Note: the PDK is modified. The flow below ran on IHP SG13G2 with a modified .lib file, in which the cells' delays, pin capacitances and power were randomly rescaled. The results are therefore not those of the original IHP SG13G2. The other PDK files (.lef, .gds, wire RC) are unchanged.

<file path="src/rtl/product_accumulator.sv">
// Product accumulator: sums a group of 64-bit unsigned products, counts the terms and flags any
// carry out of bit 63. A group closes on in_last or when the term counter reaches its maximum;
// the result is then held until the consumer takes it.
// Optional build macro: ACC_SATURATE_EN -- clamp acc to all-ones on carry out instead of wrapping.
module product_accumulator #(
    parameter int unsigned CNT_W = 16
) (
    input  logic             clk,
    input  logic             rst_n,
    input  logic             in_valid,
    output logic             in_ready,
    input  logic [63:0]      in_product,
    input  logic             in_last,
    output logic             out_valid,
    input  logic             out_ready,
    output logic [63:0]      out_sum,
    output logic [CNT_W-1:0] out_count,
    output logic             out_overflow
);

    typedef enum logic [1:0] {
        StIdle,
        StAccum,
        StHold
    } state_e;

    localparam logic [CNT_W-1:0] CntMax = '1;

    state_e           state_q, state_d;
    logic [63:0]      acc_q, acc_d;
    logic [CNT_W-1:0] cnt_q, cnt_d;
    logic             ovf_q, ovf_d;

    logic             accept;
    logic [64:0]      sum_ext;
    logic [CNT_W-1:0] cnt_inc;
    logic             cnt_full;

    assign in_ready     = (state_q != StHold);
    assign out_valid    = (state_q == StHold);
    assign out_sum      = acc_q;
    assign out_count    = cnt_q;
    assign out_overflow = ovf_q;

    assign accept  = in_valid && in_ready;
    assign sum_ext = {1'b0, acc_q} + {1'b0, in_product};

    // Count the accepted term would produce, and whether it hits the forced-close limit
    always_comb begin
        cnt_inc  = (state_q == StIdle) ? CNT_W'(1) : cnt_q + CNT_W'(1);
        cnt_full = (cnt_inc == CntMax);
    end

    // Datapath next-state: load on the first term of a group, accumulate afterwards
    always_comb begin
        acc_d = acc_q;
        cnt_d = cnt_q;
        ovf_d = ovf_q;
        if (accept) begin
            cnt_d = cnt_inc;
            if (state_q == StIdle) begin
                acc_d = in_product;
                ovf_d = 1'b0;
            end else begin
                // Flag is sticky for the rest of the group
                ovf_d = ovf_q | sum_ext[64];
`ifdef ACC_SATURATE_EN
                // Once at all-ones any further add either carries again or adds zero,
                // so the clamp holds for the rest of the group without extra state
                acc_d = sum_ext[64] ? '1 : sum_ext[63:0];
`else
                acc_d = sum_ext[63:0];
`endif
            end
        end
    end

    // Control FSM next-state
    always_comb begin
        state_d = state_q;
        unique case (state_q)
            StIdle, StAccum: begin
                if (accept) begin
                    state_d = (in_last || cnt_full) ? StHold : StAccum;
                end
            end
            StHold: begin
                if (out_ready) begin
                    state_d = StIdle;
                end
            end
            default: state_d = StIdle;
        endcase
    end

    // State registers; reset discards any partial or pending result
    always_ff @(posedge clk or negedge rst_n) begin
        if (!rst_n) begin
            state_q <= StIdle;
            acc_q   <= '0;
            cnt_q   <= '0;
            ovf_q   <= 1'b0;
        end else begin
            state_q <= state_d;
            acc_q   <= acc_d;
            cnt_q   <= cnt_d;
            ovf_q   <= ovf_d;
        end
    end

endmodule

</file>
<file path="config.mk">
export PLATFORM = ihp-sg13g2
export DESIGN_NAME = product_accumulator
export DESIGN_NICKNAME = d
export VERILOG_FILES = /design/src/rtl/product_accumulator.sv
export SDC_FILE = /design/constraint.sdc
export NUM_CORES = 1
export LEC_CHECK = 0
export BUFFER_PORTS_ARGS = -buffer_cell sg13g2_buf_1
export CAP_MARGIN = 10
export CORE_MARGIN = 20
export CORE_UTILIZATION = 55
export CTS_BUF_LIST = sg13g2_buf_2
export CTS_CLUSTER_DIAMETER = 80
export CTS_CLUSTER_SIZE = 4
export DETAILED_ROUTE_END_ITERATION = 16
export LIB_FILES = /design/modified/sg13g2_stdcell_typ_1p20V_25C.lib
export PLACE_DENSITY = 0.9
export SYNTH_ARGS = -nofsm -noshare
export SYNTH_HDL_FRONTEND = slang
export SYNTH_SLANG_ARGS = --single-unit
</file>
<file path="constraint.sdc">
create_clock -name clk -period 2 [get_ports clk]
set_clock_uncertainty 0.2 [all_clocks]
set_input_delay 0.4 -clock clk [delete_from_list [all_inputs] [get_ports clk]]
set_output_delay 0.4 -clock clk [all_outputs]
set_load 0.02 [all_outputs]
</file>
<file path="ihp-sg13g2_excerpts/config.mk">
# From ihp-sg13g2/config.mk (excerpt)
# A value set with ?= is a default, which the design's own settings replace.
export DONT_USE_CELLS += \
sg13g2_lgcp_1 \
sg13g2_sighold \
sg13g2_slgcp_1 \
sg13g2_dfrbp_2
export MIN_ROUTING_LAYER    ?= Metal2
export MAX_ROUTING_LAYER    ?= Metal5
</file>
<file path="ihp-sg13g2_excerpts/tech.lef">
# From ihp-sg13g2/lef/sg13g2_tech.lef (excerpt)
LAYER Metal1
  TYPE ROUTING ;
  DIRECTION HORIZONTAL ;
  PITCH 0.42 ;
  WIDTH 0.16 ;
END Metal1
LAYER Metal2
  TYPE ROUTING ;
  DIRECTION VERTICAL ;
  PITCH 0.48 ;
  WIDTH 0.20 ;
END Metal2
LAYER Metal3
  TYPE ROUTING ;
  DIRECTION HORIZONTAL ;
  PITCH 0.42 ;
  WIDTH 0.20 ;
END Metal3
LAYER Metal4
  TYPE ROUTING ;
  DIRECTION VERTICAL ;
  PITCH 0.48 ;
  WIDTH 0.20 ;
END Metal4
LAYER Metal5
  TYPE ROUTING ;
  DIRECTION HORIZONTAL ;
  PITCH 0.42 ;
  WIDTH 0.20 ;
END Metal5
# From ihp-sg13g2/lef/sg13g2_stdcell.lef (excerpt)
SITE CoreSite
  CLASS CORE ;
  SIZE 0.48 BY 3.78 ;
END CoreSite
</file>
<file path="ihp-sg13g2_excerpts/setRC.tcl">
# From ihp-sg13g2/setRC.tcl (excerpt)
# kohm/um and pF/um, for estimates until the routed wires are extracted.
set_layer_rc -layer Metal2 -resistance 2.53519E-03 -capacitance 1.69121E-04
set_layer_rc -layer Metal3 -resistance 1.54329E-03 -capacitance 1.82832E-04
set_layer_rc -layer Metal4 -resistance 6.31424E-04 -capacitance 1.66454E-04
set_layer_rc -layer Metal5 -resistance 6.84051E-04 -capacitance 8.57431E-05
set_wire_rc -signal -resistance 2.07259E-03 -capacitance 1.73072E-04
set_wire_rc -clock -resistance 2.48603E-03 -capacitance 1.44812E-04
</file>
<file path="ihp-sg13g2_excerpts/modified/cells.lib">
/* Modified .lib (not the original IHP SG13G2 values) */
/* An excerpt, not the whole library; the values are the modified ones that the flow read. It holds,
   for a selection of cell families, the type with the most total area after synthesis of the first
   run. It also covers part of the worst setup path after layout of the first run. Delay tables are
   given for some arcs of that path, cut to the rows and columns near its slews and loads. Of an
   arc's conditions, only those that set its delay on the path are kept. The other tables are
   samples, cut to their first index points. Other cells, attributes and tables are omitted. */
/* /design/modified/sg13g2_stdcell_typ_1p20V_25C.lib (modified) */
library (sg13g2_stdcell_typ_1p20V_25C) {
  delay_model : table_lookup;
  capacitive_load_unit (1,pf);
  leakage_power_unit : "1pW";
  time_unit : "1ns";
  voltage_unit : "1V";
  nom_voltage : 1.2;
  power_lut_template (POWER_7x7ds1) {
    variable_1 : input_transition_time;
    variable_2 : total_output_net_capacitance;
  }
  lu_table_template (TIMING_DELAY_7x7ds1) {
    variable_1 : input_net_transition;
    variable_2 : total_output_net_capacitance;
  }
  power_lut_template (passive_POWER_7x1ds1) {
    variable_1 : input_transition_time;
  }
  cell (sg13g2_a21oi_1) {
    area : 9.072;
    cell_leakage_power : 97.3055;
    pin (Y) {
      direction : "output";
      function : "!((A1*A2)+B1)";
    }
    pin (A1) {
      direction : "input";
      capacitance : 0.00379754;
      rise_capacitance : 0.00376226;
      fall_capacitance : 0.00383282;
    }
    pin (A2) {
      direction : "input";
      capacitance : 0.00384236;
      rise_capacitance : 0.00390073;
      fall_capacitance : 0.00378398;
    }
    pin (B1) {
      direction : "input";
      capacitance : 0.00362665;
      rise_capacitance : 0.00371549;
      fall_capacitance : 0.00353782;
    }
  }
  cell (sg13g2_a221oi_1) {
    area : 14.5152;
    pin (Y) {
      direction : "output";
      function : "!((A1*A2)+(B1*B2)+C1)";
      timing () {
        related_pin : "C1";
        timing_sense : negative_unate;
        timing_type : combinational;
        when : "(!A1 * !A2 * B1 * !B2)";
        cell_fall (TIMING_DELAY_7x7ds1) {
          index_1 ("0.0186, 0.0966, 0.174");
          index_2 ("0.001, 0.0234, 0.039");
          values ( \
            "0.014848, 0.0452289, 0.0656823", \
            "0.0296453, 0.0727128, 0.0948047", \
            "0.0376379, 0.0934247, 0.119252" \
          );
        }
      }
    }
    pin (A1) {
      direction : "input";
      capacitance : 0.00373785;
      rise_capacitance : 0.00370597;
      fall_capacitance : 0.00376973;
    }
    pin (A2) {
      direction : "input";
      capacitance : 0.00378311;
      rise_capacitance : 0.00384396;
      fall_capacitance : 0.00372228;
    }
    pin (B1) {
      direction : "input";
      capacitance : 0.00368491;
      rise_capacitance : 0.00367442;
      fall_capacitance : 0.00369539;
    }
    pin (B2) {
      direction : "input";
      capacitance : 0.00380594;
      rise_capacitance : 0.00388741;
      fall_capacitance : 0.00372448;
    }
    pin (C1) {
      direction : "input";
      capacitance : 0.00359843;
      rise_capacitance : 0.00369605;
      fall_capacitance : 0.00350082;
    }
  }
  cell (sg13g2_and2_1) {
    area : 9.072;
    cell_leakage_power : 163.756;
    pin (X) {
      direction : "output";
      function : "(A*B)";
    }
    pin (A) {
      direction : "input";
      capacitance : 0.0032799;
      rise_capacitance : 0.00328224;
      fall_capacitance : 0.00327755;
    }
    pin (B) {
      direction : "input";
      capacitance : 0.00327159;
      rise_capacitance : 0.00334045;
      fall_capacitance : 0.00320273;
    }
  }
  cell (sg13g2_and4_2) {
    area : 16.3296;
    pin (X) {
      direction : "output";
      function : "(A*B*C*D)";
      timing () {
        related_pin : "D";
        timing_sense : positive_unate;
        timing_type : combinational;
        cell_rise (TIMING_DELAY_7x7ds1) {
          index_1 ("0.0186, 0.0966");
          index_2 ("0.001, 0.0468, 0.078");
          values ( \
            "0.104154, 0.165503, 0.194954", \
            "0.121892, 0.183473, 0.213118" \
          );
        }
      }
    }
    pin (A) {
      direction : "input";
      capacitance : 0.00306203;
      rise_capacitance : 0.00305079;
      fall_capacitance : 0.0030733;
    }
    pin (B) {
      direction : "input";
      capacitance : 0.00321543;
      rise_capacitance : 0.00326592;
      fall_capacitance : 0.00316495;
    }
    pin (C) {
      direction : "input";
      capacitance : 0.0032126;
      rise_capacitance : 0.00327504;
      fall_capacitance : 0.00315017;
    }
    pin (D) {
      direction : "input";
      capacitance : 0.00322126;
      rise_capacitance : 0.00329583;
      fall_capacitance : 0.00314668;
    }
  }
  cell (sg13g2_buf_1) {
    area : 7.2576;
    cell_leakage_power : 167.682;
    pin (X) {
      direction : "output";
      function : "A";
      timing () {
        related_pin : "A";
        timing_sense : positive_unate;
        timing_type : combinational;
        cell_fall (TIMING_DELAY_7x7ds1) {
          index_1 ("0.0186, 0.0966, 0.174");
          index_2 ("0.001, 0.0234, 0.039");
          values ( \
            "0.0453205, 0.0927863, 0.122786", \
            "0.0735139, 0.122237, 0.152293", \
            "0.0906621, 0.140579, 0.170729" \
          );
        }
      }
    }
    pin (A) {
      direction : "input";
      capacitance : 0.00294241;
      rise_capacitance : 0.00298055;
      fall_capacitance : 0.00290427;
    }
  }
  cell (sg13g2_dfrbpq_1) {
    area : 48.9888;
    cell_leakage_power : 515.621;
    pin (Q) {
      direction : "output";
      function : "IQ";
      timing () {
        related_pin : "CLK";
        timing_sense : non_unate;
        timing_type : rising_edge;
        cell_rise (TIMING_DELAY_7x7ds1) {
          index_1 ("0.0186, 0.0966");
          index_2 ("0.001, 0.0234");
          values ( \
            "0.118797, 0.168383", \
            "0.147351, 0.197374" \
          );
        }
      }
    }
    pin (CLK) {
      direction : "input";
      capacitance : 0.00351749;
      rise_capacitance : 0.00377107;
      fall_capacitance : 0.00322165;
      internal_power () {
        rise_power (passive_POWER_7x1ds1) {
          index_1 ("0.0186, 0.0966");
          values ( \
            "0.0190005, 0.0183361" \
          );
        }
      }
    }
    pin (D) {
      direction : "input";
      capacitance : 0.00180292;
      rise_capacitance : 0.0017901;
      fall_capacitance : 0.00181574;
    }
    pin (RESET_B) {
      direction : "input";
      capacitance : 0.00646006;
      rise_capacitance : 0.00647267;
      fall_capacitance : 0.00644954;
    }
    ff (IQ,IQN) {
      clear : "RESET_B'";
      clocked_on : "CLK";
      next_state : "D";
    }
  }
  cell (sg13g2_inv_1) {
    area : 5.4432;
    cell_leakage_power : 51.6626;
    pin (Y) {
      direction : "output";
      function : "!(A)";
      timing () {
        related_pin : "A";
        timing_sense : negative_unate;
        timing_type : combinational;
        cell_rise (TIMING_DELAY_7x7ds1) {
          index_1 ("0.0186, 0.0966, 0.174");
          index_2 ("0.001, 0.0234");
          values ( \
            "0.0168631, 0.0696155", \
            "0.0326634, 0.104451", \
            "0.0405566, 0.132045" \
          );
        }
      }
    }
    pin (A) {
      direction : "input";
      capacitance : 0.00329757;
      rise_capacitance : 0.00335708;
      fall_capacitance : 0.00323807;
    }
  }
  cell (sg13g2_mux2_1) {
    area : 18.144;
    cell_leakage_power : 221.705;
    pin (X) {
      direction : "output";
      function : "(!S*A0)+(S*A1)";
      timing () {
        related_pin : "A0";
        timing_sense : positive_unate;
        timing_type : combinational;
        cell_fall (TIMING_DELAY_7x7ds1) {
          index_1 ("0.0186, 0.0966");
          index_2 ("0.001, 0.0234");
          values ( \
            "0.0991291, 0.175048", \
            "0.131359, 0.20839" \
          );
        }
      }
    }
    pin (A0) {
      direction : "input";
      capacitance : 0.00289177;
      rise_capacitance : 0.00293593;
      fall_capacitance : 0.0028476;
    }
    pin (A1) {
      direction : "input";
      capacitance : 0.00299999;
      rise_capacitance : 0.00304398;
      fall_capacitance : 0.00295601;
    }
    pin (S) {
      direction : "input";
      capacitance : 0.00525232;
      rise_capacitance : 0.00530045;
      fall_capacitance : 0.00520419;
    }
  }
  cell (sg13g2_nand2_1) {
    area : 7.2576;
    cell_leakage_power : 65.8089;
    pin (Y) {
      direction : "output";
      function : "!(A*B)";
      timing () {
        related_pin : "B";
        timing_sense : negative_unate;
        timing_type : combinational;
        cell_fall (TIMING_DELAY_7x7ds1) {
          index_1 ("0.0186, 0.0966, 0.174");
          index_2 ("0.001, 0.0234, 0.039");
          values ( \
            "0.0220884, 0.0807503, 0.120871", \
            "0.0376075, 0.103988, 0.144603", \
            "0.0466019, 0.123706, 0.166321" \
          );
        }
      }
    }
    pin (A) {
      direction : "input";
      capacitance : 0.00349198;
      rise_capacitance : 0.00354244;
      fall_capacitance : 0.00344151;
    }
    pin (B) {
      direction : "input";
      capacitance : 0.00360353;
      rise_capacitance : 0.0037462;
      fall_capacitance : 0.00346084;
    }
  }
  cell (sg13g2_nor2_1) {
    area : 7.2576;
    cell_leakage_power : 58.8757;
    pin (Y) {
      direction : "output";
      function : "!(A+B)";
      internal_power () {
        related_pin : "B";
        rise_power (POWER_7x7ds1) {
          index_1 ("0.0186, 0.0966, 0.174");
          index_2 ("0.001, 0.0234, 0.039");
          values ( \
            "0.00281261, 0.00333868, 0.00334184", \
            "0.00270757, 0.00301975, 0.00306447", \
            "0.0029016, 0.0029919, 0.00301587" \
          );
        }
      }
    }
    pin (A) {
      direction : "input";
      capacitance : 0.00328393;
      rise_capacitance : 0.00325315;
      fall_capacitance : 0.00331471;
    }
    pin (B) {
      direction : "input";
      capacitance : 0.00315258;
      rise_capacitance : 0.00323219;
      fall_capacitance : 0.00307297;
    }
  }
  cell (sg13g2_nor2b_2) {
    area : 12.7008;
    pin (Y) {
      direction : "output";
      function : "!(A+!B_N)";
      timing () {
        related_pin : "B_N";
        timing_sense : positive_unate;
        timing_type : combinational;
        cell_rise (TIMING_DELAY_7x7ds1) {
          index_1 ("0.0186, 0.0966, 0.174, 0.3294");
          index_2 ("0.001, 0.0468");
          values ( \
            "0.0487055, 0.132669", \
            "0.0722821, 0.156319", \
            "0.0879346, 0.172463", \
            "0.110916, 0.196435" \
          );
        }
      }
    }
    pin (A) {
      direction : "input";
      capacitance : 0.00612538;
      rise_capacitance : 0.00629422;
      fall_capacitance : 0.00595656;
    }
    pin (B_N) {
      direction : "input";
      capacitance : 0.00289491;
      rise_capacitance : 0.00294302;
      fall_capacitance : 0.00284679;
    }
  }
  cell (sg13g2_o21ai_1) {
    area : 9.072;
    cell_leakage_power : 173.497;
    pin (Y) {
      direction : "output";
      function : "!((A1+A2)*B1)";
      timing () {
        related_pin : "A1";
        timing_sense : negative_unate;
        timing_type : combinational;
        cell_rise (TIMING_DELAY_7x7ds1) {
          index_1 ("0.0186, 0.0966");
          index_2 ("0.001, 0.0234, 0.039");
          values ( \
            "0.0441154, 0.147594, 0.218449", \
            "0.0629299, 0.168981, 0.240024" \
          );
        }
      }
      internal_power () {
        related_pin : "B1";
        rise_power (POWER_7x7ds1) {
          index_1 ("0.0186, 0.0966, 0.174");
          index_2 ("0.001, 0.0234");
          values ( \
            "0.00264099, 0.00344187", \
            "0.00240182, 0.0030738", \
            "0.00263305, 0.00284822" \
          );
        }
      }
    }
    pin (A1) {
      direction : "input";
      capacitance : 0.00320297;
      rise_capacitance : 0.00329097;
      fall_capacitance : 0.00311497;
    }
    pin (A2) {
      direction : "input";
      capacitance : 0.00317357;
      rise_capacitance : 0.00335116;
      fall_capacitance : 0.00299598;
    }
    pin (B1) {
      direction : "input";
      capacitance : 0.00304915;
      rise_capacitance : 0.00313464;
      fall_capacitance : 0.00296366;
    }
  }
  cell (sg13g2_or2_1) {
    area : 9.072;
    cell_leakage_power : 102.257;
    pin (X) {
      direction : "output";
      function : "(A+B)";
    }
    pin (A) {
      direction : "input";
      capacitance : 0.00291312;
      rise_capacitance : 0.00290197;
      fall_capacitance : 0.00292426;
    }
    pin (B) {
      direction : "input";
      capacitance : 0.0027106;
      rise_capacitance : 0.00277177;
      fall_capacitance : 0.00264942;
    }
  }
  cell (sg13g2_or4_1) {
    area : 14.5152;
    pin (X) {
      direction : "output";
      function : "(A+B+C+D)";
      timing () {
        related_pin : "C";
        timing_sense : positive_unate;
        timing_type : combinational;
        cell_rise (TIMING_DELAY_7x7ds1) {
          index_1 ("0.0966, 0.174, 0.3294");
          index_2 ("0.001, 0.0234");
          values ( \
            "0.0822152, 0.136399", \
            "0.103162, 0.158366", \
            "0.133316, 0.190846" \
          );
        }
      }
    }
    pin (A) {
      direction : "input";
      capacitance : 0.00305366;
      rise_capacitance : 0.0030692;
      fall_capacitance : 0.00303812;
    }
    pin (B) {
      direction : "input";
      capacitance : 0.00294664;
      rise_capacitance : 0.00298805;
      fall_capacitance : 0.00290523;
    }
    pin (C) {
      direction : "input";
      capacitance : 0.00290798;
      rise_capacitance : 0.00296814;
      fall_capacitance : 0.00284784;
    }
    pin (D) {
      direction : "input";
      capacitance : 0.0028111;
      rise_capacitance : 0.00293415;
      fall_capacitance : 0.00268805;
    }
  }
  cell (sg13g2_xnor2_1) {
    area : 14.5152;
    cell_leakage_power : 245.406;
    pin (Y) {
      direction : "output";
      function : "!(A^B)";
      timing () {
        related_pin : "A";
        timing_sense : positive_unate;
        timing_type : combinational;
        when : "B";
        cell_fall (TIMING_DELAY_7x7ds1) {
          index_1 ("0.0186, 0.0966");
          index_2 ("0.001, 0.0234");
          values ( \
            "0.0476993, 0.112527", \
            "0.0715118, 0.136475" \
          );
        }
      }
    }
    pin (A) {
      direction : "input";
      capacitance : 0.00680237;
      rise_capacitance : 0.00684253;
      fall_capacitance : 0.00676221;
    }
    pin (B) {
      direction : "input";
      capacitance : 0.00615686;
      rise_capacitance : 0.00618263;
      fall_capacitance : 0.00613108;
    }
  }
}
</file>
Results with the modified .lib:
Word level (Yosys, flattened, before mapping)

Cells that the tools add are included.
W data, S select, Z words.

Add/subtract/negate cells: 2
Equality and inequality tests: 6
Multiplexer cells: 7
Bitwise operators: 1
Reductions and logical operators: 5

Operator list:

| operator                | number |
|---|---|
| $add A64 B64 Y65        | 1 |
| $mux W64                | 1 |
| $add A16 B1 Y16 const B | 1 |
| $eq A16 B16 Y1 const B  | 1 |
| $mux W16                | 1 |
| $mux W2                 | 3 |
| $ne A2 B2 Y1 const B    | 2 |
| $pmux W2 S2             | 1 |
| $eq A2 B1 Y1 const B    | 1 |
| $eq A2 B2 Y1 const B    | 1 |
| $logic_not A2 Y1        | 1 |
| $ne A2 B1 Y1 const B    | 1 |
| $reduce_and A2 Y1       | 1 |
| $reduce_or A2 Y1        | 1 |
| $logic_and A1 B1 Y1     | 1 |
| $logic_or A1 B1 Y1      | 1 |
| $mux W1                 | 1 |
| $or A1 B1 Y1            | 1 |

Register bits after elaboration: 83
Input port bits: 69
Output and inout port bits: 83
Logic and storage cells: 25

Depth between registers and ports, before layout

Gate-level depths: netlist of the first run.

Depth in word-level cells: 7
Mapped depth: 19
Gate-level depth less buffers: 15

Least setup slack after synthesis of the first run

Ideal clock, no wire load.

Path type: input to register
From: input port in_product[6]
To: register acc_q[61] (netlist: out_sum[61])
Library setup time: 0.097 ns
Arrival time: 1.849 ns
Data required time: 1.703 ns
Path slack: -0.147 ns
Stages: 18
Path buffers: 3
Path through: or2_1 > buf_2 > nand4_1 > nand4_1 > o21ai_1 > buf_4 > nand3_1 > a221oi_1 > nor2_2 > a221oi_1 > o21ai_1 > a21o_1 > buf_2 > a21oi_1 > a22oi_1 > a21oi_1 > mux2_1 > nor4_1

Word-level cells in the longest chain between the ends: 2

Ends and longest elaborated chain:

| element              | RTL line | source |
|---|---|---|
| start, declared      | 12       | `input logic [63:0] in_product,` |
| $add A64 B64 Y65     | 46       | `assign sum_ext = {1'b0, acc_q} + {1'b0, in_product};` |
| $mux W64             | 61       | `if (state_q == StIdle) begin` |
| end signal, assigned | 100      | `acc_q <= '0;` |
| end signal, assigned | 105      | `acc_q <= acc_d;` |
| end, declared        | 30       | `logic [63:0] acc_q, acc_d;` |

No other way between the ends.
A chain may end at the register's enable or synchronous reset.

Worst setup path in the final report of the first run

From: input port in_product[25]
To: register acc_q[36] (netlist: out_sum[36])

Same word-level chain as after synthesis.

Cells and area after synthesis of the first run, for the excerpt's cell types

Instances and area:

| library cell                  | number | area of all instances (µm²) |
|---|---|---|
| dfrbpq_1                      | 83     | 4066.1 |
| o21ai_1                       | 181    | 1642.0 |
| nor2_1                        | 149    | 1081.4 |
| a21oi_1                       | 114    | 1034.2 |
| nand2_1                       | 128    | 929.0 |
| buf_1                         | 110    | 798.3 |
| mux2_1                        | 43     | 780.2 |
| a221oi_1                      | 45     | 653.2 |
| inv_1                         | 82     | 446.3 |
| xnor2_1                       | 26     | 377.4 |
| and2_1                        | 39     | 353.8 |
| or2_1                         | 26     | 235.9 |
| or4_1                         | 4      | 58.1 |
| nor2b_2                       | 1      | 12.7 |
| types not in the excerpt (21) | 411    | 4407.2 |
| total                         | 1442   | 16875.8 |

Worst setup path after layout of the first run, arc by arc

With extracted wires. A load is pins plus wire; the timer also models wire resistance, so a delay can differ from the table's value at that load.

Path type: input to register
Input arrival: 0.4000 ns

Arcs:

| library cell  | pins   | edges      | wire delay to the input (ns) | input slew (ns) | output load (pF) | cell delay (ns) |
|---|---|---|---|---|---|---|
| dlygate4sd3_1 | A->X   | fall->fall | 0.0000                       | 0.0000          | 0.0058           | 0.3142 |
| buf_1         | A->X   | fall->fall | 0.0001                       | 0.0383          | 0.0281           | 0.1091 |
| xnor2_1       | A->Y   | fall->fall | 0.0004                       | 0.0800          | 0.0084           | 0.0878 |
| nor4_2        | C->Y   | fall->rise | 0.0001                       | 0.0484          | 0.0152           | 0.1152 |
| nor2b_2       | B_N->Y | rise->rise | 0.0003                       | 0.1128          | 0.0167           | 0.1042 |
| and4_2        | D->X   | rise->rise | 0.0004                       | 0.0575          | 0.0252           | 0.1452 |
| a221oi_1      | C1->Y  | rise->fall | 0.0005                       | 0.0523          | 0.0084           | 0.0331 |
| nor4_2        | B->Y   | fall->rise | 0.0001                       | 0.0581          | 0.0275           | 0.1726 |
| or4_1         | C->X   | rise->rise | 0.0004                       | 0.1732          | 0.0044           | 0.1113 |
| nand4_1       | B->Y   | rise->fall | 0.0000                       | 0.0269          | 0.0133           | 0.1085 |
| a21oi_2       | A2->Y  | fall->rise | 0.0001                       | 0.1106          | 0.0121           | 0.0684 |
| nand2_1       | B->Y   | rise->fall | 0.0001                       | 0.0470          | 0.0038           | 0.0354 |
| mux2_1        | A0->X  | fall->fall | 0.0000                       | 0.0282          | 0.0054           | 0.1180 |
| o21ai_1       | A1->Y  | fall->rise | 0.0000                       | 0.0418          | 0.0064           | 0.0749 |

Arrival time: 2.0003 ns
Data required time: 2.0339 ns
Path slack: 0.0336 ns

Results with the modified .lib:
==> reports/results.tsv, run 1 <==
stage	metric	value	unit
sta	Worst slew margin	0.874	
synth	mux cell area share after synthesis	0.0462	
layout	ANT cells	0	
clock_network	CTS clk-pin slew, worst paths	0.07	ns
worst_setup_path	critical path class	in -> reg	
placed_design	RD Place Congestion	0.552	
worst_setup_path	crit-path max cell delay	0.31	ns
min_path	min-delay src	out_overflow$_DFFE_PN0P_	
worst_setup_path	Critical Path AT	2.00	ns
synth	post-synthesis simple-gate area fraction	0.327	
synth	library cells used by synthesis	35	
synth	Synthesis Warnings	1	
sta	FMAX	509	MHz
synth	number of synthesized register bits	83	
clock_network	CTS tree	built	
power	Power Total	14500	µW
drt	WL final	43.6	mm
run_status	run status	finished with violations	
die	Die Y-Extent	215	µm
layout	Finished Layout Cells	1786	
power	Max VDD drop	12.6	mV
synth	Avg Inst Size Synth	11.7	µm²
sta	Final Hold Vio Count	0	
min_path	Hold EP	out_overflow$_DFFE_PN0P_	
power	PwrDens	743	nW/µm²
synth	cell count after synthesis	1442	
worst_setup_path	critical-path cell list	dlygate4sd3_1 -> buf_1 -> xnor2_1 -> nor4_2 -> nor2b_2 -> and4_2 -> a221oi_1 -> nor4_2 -> or4_1 -> nand4_1 -> a21oi_2 -> nand2_1 -> mux2_1 -> o21ai_1	
power	Lkg Pwr	0.668	µW
drt	post-DR wirelength/cell	24.4	µm
placed_design	Buffers on Ports	151	
sta	pins over their fanout limit	1	
sta	RSZ-0062 raised after global routing	yes	
global_route	total global-route track usage	0.123	
drt	via count	11700	
die	Initial Utilization	0.568	
die	TAP cells	0	
global_route	vias in the first global route	10800	
sta	final slew viol count	0	
clock_network	maximum clock path buffer count	2	
min_path	Hold WC Path Type	reg -> reg	
die	die area	46300	µm²
sta	Tightest Pin Transition	0.317	ns
placed_design	pre-CTS setup slack	-0.227	ns
worst_setup_path	Critical-path top delay cell	dlygate4sd3_1	
clock_network	worst skew pair latency	0.33	ns
worst_setup_path	critical path's top delay family	simple AND/OR/NAND/NOR gates	
placed_design	placed wire-length estimate	34.9	mm
min_path	Hold Path Cell Cnt	2	
synth	Cell Area, Synth	16900	µm²
clock_network	clk sinks	83	
worst_setup_path	CP dominant cell by count	nor4_2	
die	number of I/O pins	152	
placed_design	placed insts	1744	
clock_network	total CTS buffers	17	
sta	Tmin final	1.97	ns
worst_setup_path	startpoint types	primary input	
flow_run	max-cap violations	0	
worst_setup_path	R2R Path End	out_sum[36]$_DFFE_PN0P_	
worst_setup_path	Reg2Reg Setup Slack	0.07	ns
worst_setup_path	nature of the critical path endpoint	register	
synth	Post-synth top flop	dfrbpq_1	
layout	share of cells above drive strength 1	0.0482	
worst_setup_path	Max FO, Critical Path	5	
drt	Metal3 routed WL	18.3	mm
die	Cell Rows	45	
synth	Syn Nets	1511	
drt	Final ANT Viol Nets	0	
synth	main combinational cell family by area after synthesis	simple AND/OR/NAND/NOR gates	
sta	Final Cycle Share	0.983	
clock_network	CTS root buffer	buf_2	
worst_setup_path	FF-to-FF path depth	17	
synth	Compound-Gate Fraction of Synth Area	0.258	
drt	Metal2 wire length	21.4	mm
layout	area grow syn2layout	15.8	%
sta	setup violators final	0	
drt	Metal4 routed WL	3.92	mm
run_status	failing checks	max-fanout violations	
drt	DRT Pass-1 Iters	5	
die	Core Box Area	29700	µm²
sta	Final WS setup	0.0336	ns
die	Die W	215	µm
global_route	GRT Residual Overflow	0	
synth	post-synthesis sequential area ratio	0.241	
worst_setup_path	CP required	2.03	ns
global_route	first-pass GRT wire length	68.1	mm
clock_network	H-tree Lvls	4	
worst_setup_path	Worst R2R Start	out_sum[0]$_DFFE_PN0P_	
worst_setup_path	Buffers & Inverters on Critical Path	2	
synth	XOR/XNOR share of the synthesized area	0.0421	
drt	Initial DRC Count	931	
global_route	antenna violations before repair	0	
drt	drt drc	0	
drt	routed vias/inst	6.57	
global_route	largest net degree at the start of global routing	17	
layout	layout net count	1844	
worst max-delay path by stage:
| stage | end | slack, ns | depth (start not counted) | from |
|---|---|---|---|---|
| after floorplan | out_sum[61]$_DFFE_PN0P_ | -0.08 | 18 | in_product[6] |
| after global placement | out_sum[59]$_DFFE_PN0P_ | -0.18 | 18 | in_product[6] |
| after detailed placement | out_sum[53]$_DFFE_PN0P_ | -0.23 | 19 | in_product[0] |
| after CTS | out_sum[51]$_DFFE_PN0P_ | 0.07 | 18 | out_sum[0]$_DFFE_PN0P_ |
| after global routing | out_sum[27]$_DFFE_PN0P_ | -0.04 | 18 | out_sum[6]$_DFFE_PN0P_ |
| final | out_sum[36]$_DFFE_PN0P_ | 0.03 | 14 | in_product[25] |
cells in the final DEF, fill, tap and decap left out, types with 2 or more instances in the layout:
cell type | synthesis | layout
and2_1 | 39 | 39
and3_1 | 12 | 11
buf_8 | 3 | 2
nor2_2 | 2 | 4
xor2_1 | 23 | 23
buf_1 | 110 | 405
or2_1 | 26 | 26
dlygate4sd3_1 | 0 | 6
a221oi_1 | 45 | 45
dfrbpq_1 | 83 | 79
nor4_1 | 16 | 15
a21o_1 | 37 | 36
o21ai_1 | 181 | 181
nand2_2 | 1 | 2
mux2_1 | 43 | 43
nor4_2 | 1 | 2
inv_1 | 82 | 82
nor2b_1 | 26 | 26
or3_1 | 8 | 8
nand4_1 | 15 | 15
nand3b_1 | 18 | 18
nor2_1 | 149 | 147
or4_1 | 4 | 4
buf_4 | 4 | 3
buf_2 | 4 | 50
nor3_1 | 85 | 85
nand2_1 | 128 | 127
a22oi_1 | 47 | 47
nand2b_1 | 38 | 38
a21oi_2 | 3 | 15
dfrbpq_2 | 0 | 4
a21oi_1 | 114 | 102
xnor2_1 | 26 | 26
nand3_1 | 66 | 66
where the power goes:
| group | internal (µW) | switching, µW | total [µW] |
|---|---|---|---|
| sequential | 5280 | 624 | 5900 |
| clock | 432 | 486 | 919 |
| combinational | 3700 | 4010 | 7710 |
| total | 9410 | 5120 | 14500 |
synthesized netlist by cell type (4+ instances only):
| library cell | instances | area, µm² |
|---|---|---|
| xor2_1 | 23 | 334 |
| buf_1 | 110 | 798 |
| inv_1 | 82 | 446 |
| nand2_1 | 128 | 929 |
| and2_1 | 39 | 354 |
| nor2b_1 | 26 | 236 |
| and3_1 | 12 | 152 |
| nand2b_1 | 38 | 345 |
| or2_1 | 26 | 236 |
| nand3b_1 | 18 | 229 |
| a21o_1 | 37 | 470 |
| dfrbpq_1 | 83 | 4070 |
| nor2_1 | 149 | 1080 |
| a221oi_1 | 45 | 653 |
| o21ai_1 | 181 | 1640 |
| buf_2 | 4 | 36.3 |
| nor4_1 | 16 | 174 |
| buf_4 | 4 | 58.1 |
| or3_1 | 8 | 102 |
| a22oi_1 | 47 | 510 |
| a21oi_1 | 114 | 1030 |
| nand4_1 | 15 | 163 |
| nor3_1 | 85 | 771 |
| mux2_1 | 43 | 780 |
| nand3_1 | 66 | 599 |
| or4_1 | 4 | 58.1 |
| xnor2_1 | 26 | 377 |
flip-flops by register name (all words and copies together) (netlist names):
name	count
out_sum	64
out_count	16
out_overflow	1
state_q	2
per-layer routing:
layer	GRT usage	vias up	part of all wire
Metal5	0	-	0.0016
Metal3	0.181	666	0.42
Metal2	0.318	5265	0.49
Metal4	0.00933	12	0.090
Metal1	-	5784	-
repair_timing:
item,CTS,global route
hold buffers,1,5
setup buffers,0,6
endpoints found under the hold margin,1,5
endpoints found under the setup margin,0,24
resized for setup,0,26
per-stage QoR:
| step | area (µm²) | hold WS [ns] | TNS, ns | util |
|---|---|---|---|---|
| after floorplan | 16900 | 0.0338 | -0.357 | - |
| after global placement | 19000 | 0.00421 | -4.43 | 0.640 |
| after detailed placement | 19000 | 0.00579 | -6.73 | 0.640 |
| after CTS | 19300 | 0.0121 | 0 | 0.650 |
| after global routing | 19500 | 0.0120 | -0.270 | 0.658 |
| final | 19500 | 0.0190 | 0 | 0.658 |
cell type report:
cell class	count	area, µm²
sequential	83	4070
clock buffer	30	272
multi-input combinational	1155	11400
timing repair buffer	436	3310
inverter	82	446
fill	1613	10200
cells by family after synthesis:
kind of cell | count (synthesis)
AO/OA/AOI/OAI | 427
buffers and inverters | 204
XOR/XNOR | 49
AND/OR/NAND/NOR | 636
multiplexers | 43
flip-flops | 83
worst register-to-register path, stage delays in order (launching register included):
cell and delay [ns]:
dfrbpq_2 0.17, and3_2 0.10, a21oi_2 0.02, a221oi_1 0.15
o21ai_1 0.12, buf_1 0.09, nand2_2 0.02, a221oi_1 0.04
buf_2 0.09, nor2_2 0.07, a221oi_1 0.06, nor4_2 0.17
or4_1 0.11, nand4_1 0.11, a21oi_2 0.07, nand2_1 0.04
mux2_1 0.12, o21ai_1 0.07
Note: power is estimated with default switching activity, not from simulation.
==> inputs of run 2 (changes only) <==
ABC_AREA = 1   (was unset)
CORE_UTILIZATION = 53   (was 55)
Results with the modified .lib:
==> run 2 against run 1 <==
The run still ends with max-fanout violations unresolved. Fmax down 0.39%. Count of clock-buffer cells in the layout unchanged. Combinational power down 40%. Register-to-register slack worse by 0.04 ns. Design area down 19%. Global-route usage down 1.6 points. Via count down 28%. First-iteration DRC count down 34%. Highest routed layer unchanged.
==> reports/results.tsv, run 2 <==
stage	metric	value	unit
layout	layout net count	1494	
placed_design	pre-CTS setup slack	-0.233	ns
layout	area grow syn2layout	24.0	%
worst_setup_path	FF-to-FF path depth	37	
synth	number of synthesized register bits	83	
worst_setup_path	Max FO, Critical Path	4	
drt	Initial DRC Count	615	
worst_setup_path	crit-path max cell delay	0.31	ns
global_route	total global-route track usage	0.107	
sta	hold_ws	0.0279	ns
die	number of I/O pins	152	
min_path	Hold WC Path Type	reg -> reg	
drt	DRT Pass-1 Iters	5	
die	Initial Utilization	0.544	
clock_network	CTS clk-pin slew, worst paths	0.07	ns
worst_setup_path	Critical-path top delay cell	dlygate4sd3_1	
power	Lkg Pwr	0.536	µW
worst_setup_path	critical path class	in -> reg	
synth	post-synthesis sequential area ratio	0.320	
sta	FMAX	507	MHz
synth	synth top area cells	dfrbpq_1 (32%), nand2_1 (9.8%), nor2_1 (9.3%)	
power	Cell Int Power	7470	µW
clock_network	worst skew pair latency	0.35	ns
die	Cell Rows	40	
drt	via count	8477	
synth	library cells used by synthesis	28	
synth	Avg Inst Size Synth	11.6	µm²
layout	utilization after layout	0.674	
worst_setup_path	startpoint types	primary input	
synth	synth cell count leaders	nand2_1 (171), nor2_1 (162), inv_1 (141)	
sta	setup violators final	0	
synth	cell taking the most area after synthesis	dfrbpq_1	
run_status	run status	finished with violations	
die	Die Y-Extent	195	µm
synth	Cell Area, Synth	12700	µm²
min_path	Hold Path Cell Cnt	1	
sta	pins over their fanout limit	1	
drt	drt drc	0	
global_route	first-pass GRT wire length	48.6	mm
clock_network	total CTS buffers	17	
die	TAP cells	0	
power	NetSw	3410	µW
clock_network	clk sinks	83	
global_route	largest net degree at the start of global routing	17	
die	Core Box Area	23400	µm²
power	Max VDD drop	11.8	mV
sta	Final Hold Vio Count	0	
synth	most frequent cell after synthesis	nand2_1	
synth	Synthesis Warnings	1	
layout	number of flip-flops in the largest register	64	
flow_run	max-cap violations	0	
sta	RSZ-0062 raised after global routing	yes	
placed_design	RD Place Congestion	0.539	
layout	ANT cells	0	
power	Logic pwr share	0.424	
sta	Tmin final	1.97	ns
run_status	failing checks	max-fanout violations	
global_route	antenna violations before repair	0	
clock_network	maximum clock path buffer count	2	
layout	share of cells above drive strength 1	0.0857	
synth	Syn Nets	1167	
sta	Final Cycle Share	0.987	
clock_network	CTS tree	built	
worst_setup_path	nature of the critical path endpoint	register	
layout	most frequent cells in the layout	buf_1 (273), nor2_1 (161), nand2_1 (157), inv_1 (141), o21ai_1 (119)	
sta	Worst slew margin	0.883	
synth	cell count after synthesis	1098	
sta	final slew viol count	0	
synth	Post-synth top flop	dfrbpq_1	
die	Die W	195	µm
power	switching part of the total	0.314	
drt	routed vias/inst	5.90	
synth	Yosys top cell area share	0.320	
clock_network	CTS root buffer	buf_2	
power	Clock power frac	0.085	
sta	Tightest Pin Transition	0.293	ns
worst_setup_path	CP required	2.06	ns
sta	Final WS setup	0.0260	ns
global_route	vias in the first global route	7857	
worst_setup_path	CP dominant cell by count	nand2_2	
layout	most common cell after layout, fill and taps aside	buf_1	
placed_design	placed wire-length estimate	24.8	mm
worst_setup_path	Critical Path AT	2.04	ns
drt	post-DR wirelength/cell	22.5	µm
die	die area	38000	µm²
clock_network	H-tree Lvls	4	
power	PwrDens	690	nW/µm²
placed_design	Buffers on Ports	151	
global_route	GRT Residual Overflow	0	
power	register share of total power	0.492	
drt	WL final	32.4	mm
drt	Final ANT Viol Nets	0	
## run 2: final cells by class
class                           count  area, µm²
Inverter                          142        778
Multi-Input combinational cell    845       7660
Timing Repair Buffer              336       2980
Fill cell                        1185       7610
Clock buffer                       30        272
Sequential cell                    83       4070
## run 2: what timing repair did
| action | 4_1_cts | 5_1_grt |
|---|---|---|
| hold buffers | 20 | 37 |
| gates resized for setup | 0 | 19 |
| setup endpoints to repair | 0 | 21 |
| setup buffers | 0 | 25 |
| hold endpoints to repair | 19 | 37 |
## run 2: stage by stage
stage	cells	cell area (µm²)	power, µW	setup TNS (ns)
3_3_place_gp	1324	14300	9560	-2.28
4_1_cts	1374	14900	10600	0
2_1_floorplan	1098	12700	8420	-0.154
6_report	1436	15800	10900	0
3_5_place_dp	1324	14300	9660	-4.03
5_1_grt	1436	15800	11400	-0.811
## run 2: logic make-up (layout without fill, tap and decap cells)
family,count (synthesis),in the layout,share of synthesized area
xor gates and xnor gates,49,49,0.0560
DFF,83,83,0.320
AOI/OAI and AO/OA,280,280,0.208
and+or+nand+nor,516,516,0.333
buffers and inverters,170,508,0.0829
## run 2: power by group through the flow
stage / Clock [µW] / Sequential (µW) / Combinational, µW
after floorplan: 0 / 5620 / 2810
after global placement: 0 / 5390 / 4170
after CTS: 925 / 5330 / 4300
final: 920 / 5350 / 4610
after detailed placement: 0 / 5400 / 4260
after global routing: 1000 / 5390 / 5000
## run 2: worst paths after layout
kind	start	endpoint	slack, ns
min in group asynchronous	rst_n	out_sum[53]$_DFFE_PN0P_	0.10
worst min-delay path	out_count[6]$_DFFE_PN0P_	out_count[6]$_DFFE_PN0P_	0.03
worst max-delay path	in_product[10]	out_sum[63]$_DFFE_PN0P_	0.03
max in group asynchronous	rst_n	out_sum[29]$_DFFE_PN0P_	1.05
worst min register to register	out_count[6]$_DFFE_PN0P_	out_count[6]$_DFFE_PN0P_	0.03
worst max register to register	out_sum[0]$_DFFE_PN0P_	out_sum[60]$_DFFE_PN0P_	0.03
## run 2: routing by layer
layer	track usage	wire length, µm	share of wire	vias up
Metal2	0.274	16500	0.51	3790
Metal1	-	-	-	4268
Metal5	0	1	0.000031	-
Metal3	0.159	13200	0.41	417
Metal4	0.00907	2710	0.084	2
## run 2: critical path: cells and delay by family
kind,cells,cell delay [ns]
simple gates,35,1.17
buf+inv,4,0.46
==> inputs of run 3 (changes only) <==
PLACE_DENSITY = unset   (was 0.9)
PLACE_DENSITY_LB_ADDON = 0.25   (was unset)
Results with the modified .lib:
==> run 3 against run 2 <==
Utilization down 1.4 points. Register-to-register slack better by 0.10 ns. Sequential share of layout area rose by 0.58 points. Die area did not move. Largest power group unchanged. The run still ends with max-fanout violations unresolved. Worst hold slack got worse by 0.0011 ns. Fmax rose by 2.7%. Design area down 2.1%. Sequential power about the same. Non-clock buffer count decreased by 17. Clock power hardly changed. Combinational power fell by 3%.
==> reports/results.tsv, run 3 (synthesis results as in run 2) <==
stage	metric	value	unit
run_status	run status	finished with violations	
run_status	failing checks	max-fanout violations	
worst_setup_path	CP required	2.05	ns
drt	via count	7989	
worst_setup_path	startpoint types	primary input	
die	Die Y-Extent	195	µm
die	Cell Rows	40	
worst_setup_path	Reg2Reg Setup Slack	0.13	ns
layout	number of flip-flops in the largest register	64	
layout	Finished Layout Cells	1419	
global_route	grt Metal3 use	0.178	
power	Max VDD drop	13.4	mV
worst_setup_path	R2R Path End	out_sum[63]$_DFFE_PN0P_	
worst_setup_path	FF-to-FF path depth	41	
placed_design	placed instance area	14400	µm²
die	number of I/O pins	152	
clock_network	CTS clk-pin slew, worst paths	0.07	ns
drt	drt drc	0	
clock_network	total CTS buffers	17	
sta	Worst slew margin	0.859	
placed_design	RD Place Congestion	0.551	
layout	Finished Cell Area	15400	µm²
die	Initial Utilization	0.544	
global_route	total global-route track usage	0.105	
min_path	Hold EP	out_count[8]$_DFFE_PN0P_	
layout	ANT cells	0	
placed_design	Buffers on Ports	151	
sta	FMAX	520	MHz
placed_design	placed insts	1330	
min_path	Hold WC Path Type	reg -> reg	
flow_run	max-cap violations	0	
sta	RSZ-0062 raised after global routing	yes	
placed_design	pre-CTS setup slack	-0.211	ns
sta	Final Hold Vio Count	0	
die	die area	38000	µm²
layout	area grow syn2layout	21.4	%
worst_setup_path	CP dominant cell by count	nand2_2	
power	PwrDens	697	nW/µm²
worst_setup_path	crit-path max cell delay	0.32	ns
drt	WL final	30.4	mm
clock_network	clk sinks	83	
sta	Tightest Pin Transition	0.354	ns
clock_network	H-tree Lvls	4	
drt	post-DR wirelength/cell	21.4	µm
layout	most common cell after layout, fill and taps aside	buf_1	
min_path	min-delay src	out_count[8]$_DFFE_PN0P_	
clock_network	CTS tree	built	
sta	Final WS setup	0.0778	ns
power	Power Total	10700	µW
worst_setup_path	Worst R2R Start	out_sum[0]$_DFFE_PN0P_	
die	Die W	195	µm
worst_setup_path	nature of the critical path endpoint	register	
sta	pins over their fanout limit	1	
worst_setup_path	Critical Path AT	1.97	ns
die	TAP cells	0	
clock_network	CTS root buffer	buf_2	
global_route	Metal2 usage	0.247	
clock_network	worst skew pair latency	0.34	ns
layout	layout net count	1477	
power	Lkg Pwr	0.520	µW
drt	Initial DRC Count	446	
global_route	first-pass GRT wire length	47.3	mm
clock_network	maximum clock path buffer count	2	
drt	Final ANT Viol Nets	0	
sta	Final Cycle Share	0.961	
layout	most frequent cells in the layout	buf_1 (278), nand2_1 (163), nor2_1 (160), inv_1 (141), o21ai_1 (119)	
global_route	vias in the first global route	7784	
worst_setup_path	Critical-path top delay cell	dlygate4sd3_1	
global_route	antenna violations before repair	0	
global_route	largest net degree at the start of global routing	17	
sta	Tmin final	1.92	ns
global_route	GRT Residual Overflow	0	
drt	routed vias/inst	5.63	
die	Core Box Area	23400	µm²
sta	final slew viol count	0	
min_path	Hold Path Cell Cnt	2	
drt	DRT Pass-1 Iters	5	
worst_setup_path	Max FO, Critical Path	4	
sta	setup violators final	0	
worst_setup_path	critical path class	in -> reg	
global_route	Top Usage Layer GRT	Metal2	
placed_design	placed wire-length estimate	24.4	mm
layout	share of cells above drive strength 1	0.0839	
global_route	Metal4 Use GR	0.00163	
[run 3: cell types whose count changed in the layout (fill, tap and decap cells not counted), sizes merged]
cell         previous run  this run
buf                   309       314
dlygate4sd3            57        35
[run 3: per-layer routing]
metal	wire length, µm	vias up
Metal5	0	-
Metal4	1230	0
Metal3	14200	206
Metal2	14900	3557
Metal1	-	4226
[run 3: critical path, delay by kind of cell]
family / cells / cell delay, ns
and+or+nand+nor: 34 / 1.11
buffers and inverters: 4 / 0.46
[run 3: power by group]
part | internal (µW) | total [µW] | switching [µW]
Combinational | 2020 | 4490 | 2470
Sequential | 4990 | 5340 | 345
Clock | 432 | 919 | 486
[run 3: how the worst max path moves through the flow]
| stage | startpoint | endpoint | cells past startpoint |
|---|---|---|---|
| 2_1_floorplan | in_product[0] | out_overflow$_DFFE_PN0P_ | 38 |
| 3_3_place_gp | in_product[0] | out_sum[59]$_DFFE_PN0P_ | 42 |
| 3_5_place_dp | in_product[0] | out_sum[63]$_DFFE_PN0P_ | 42 |
| 4_1_cts | in_product[10] | out_sum[63]$_DFFE_PN0P_ | 38 |
| 5_1_grt | out_sum[0]$_DFFE_PN0P_ | out_overflow$_DFFE_PN0P_ | 38 |
| 6_report | in_product[10] | out_sum[63]$_DFFE_PN0P_ | 38 |
[run 3: cell type report]
| cell class | instances | area, µm² |
|---|---|---|
| fillers | 1330 | 7940 |
| multi-input cells | 845 | 7640 |
| inverters | 142 | 778 |
| repair buffers | 319 | 2660 |
| flip-flops and latches | 83 | 4080 |
| clock buffers | 30 | 272 |
[run 3: metrics by stage]
step	utilization	hold WS, ns	TNS, ns
after floorplan	-	0.00471	-0.154
after global placement	0.614	0.0125	-2.36
after detailed placement	0.614	0.0122	-3.69
after CTS	0.630	0.00109	0
after global routing	0.660	-0.00139	-0.139
final	0.660	0.0268	0
[run 3: timing repair]
action,in CTS,in global routing
setup endpoints to repair,0,20
hold buffers,6,29
hold endpoints to repair,6,29
setup buffers,0,24
resized for setup,0,14
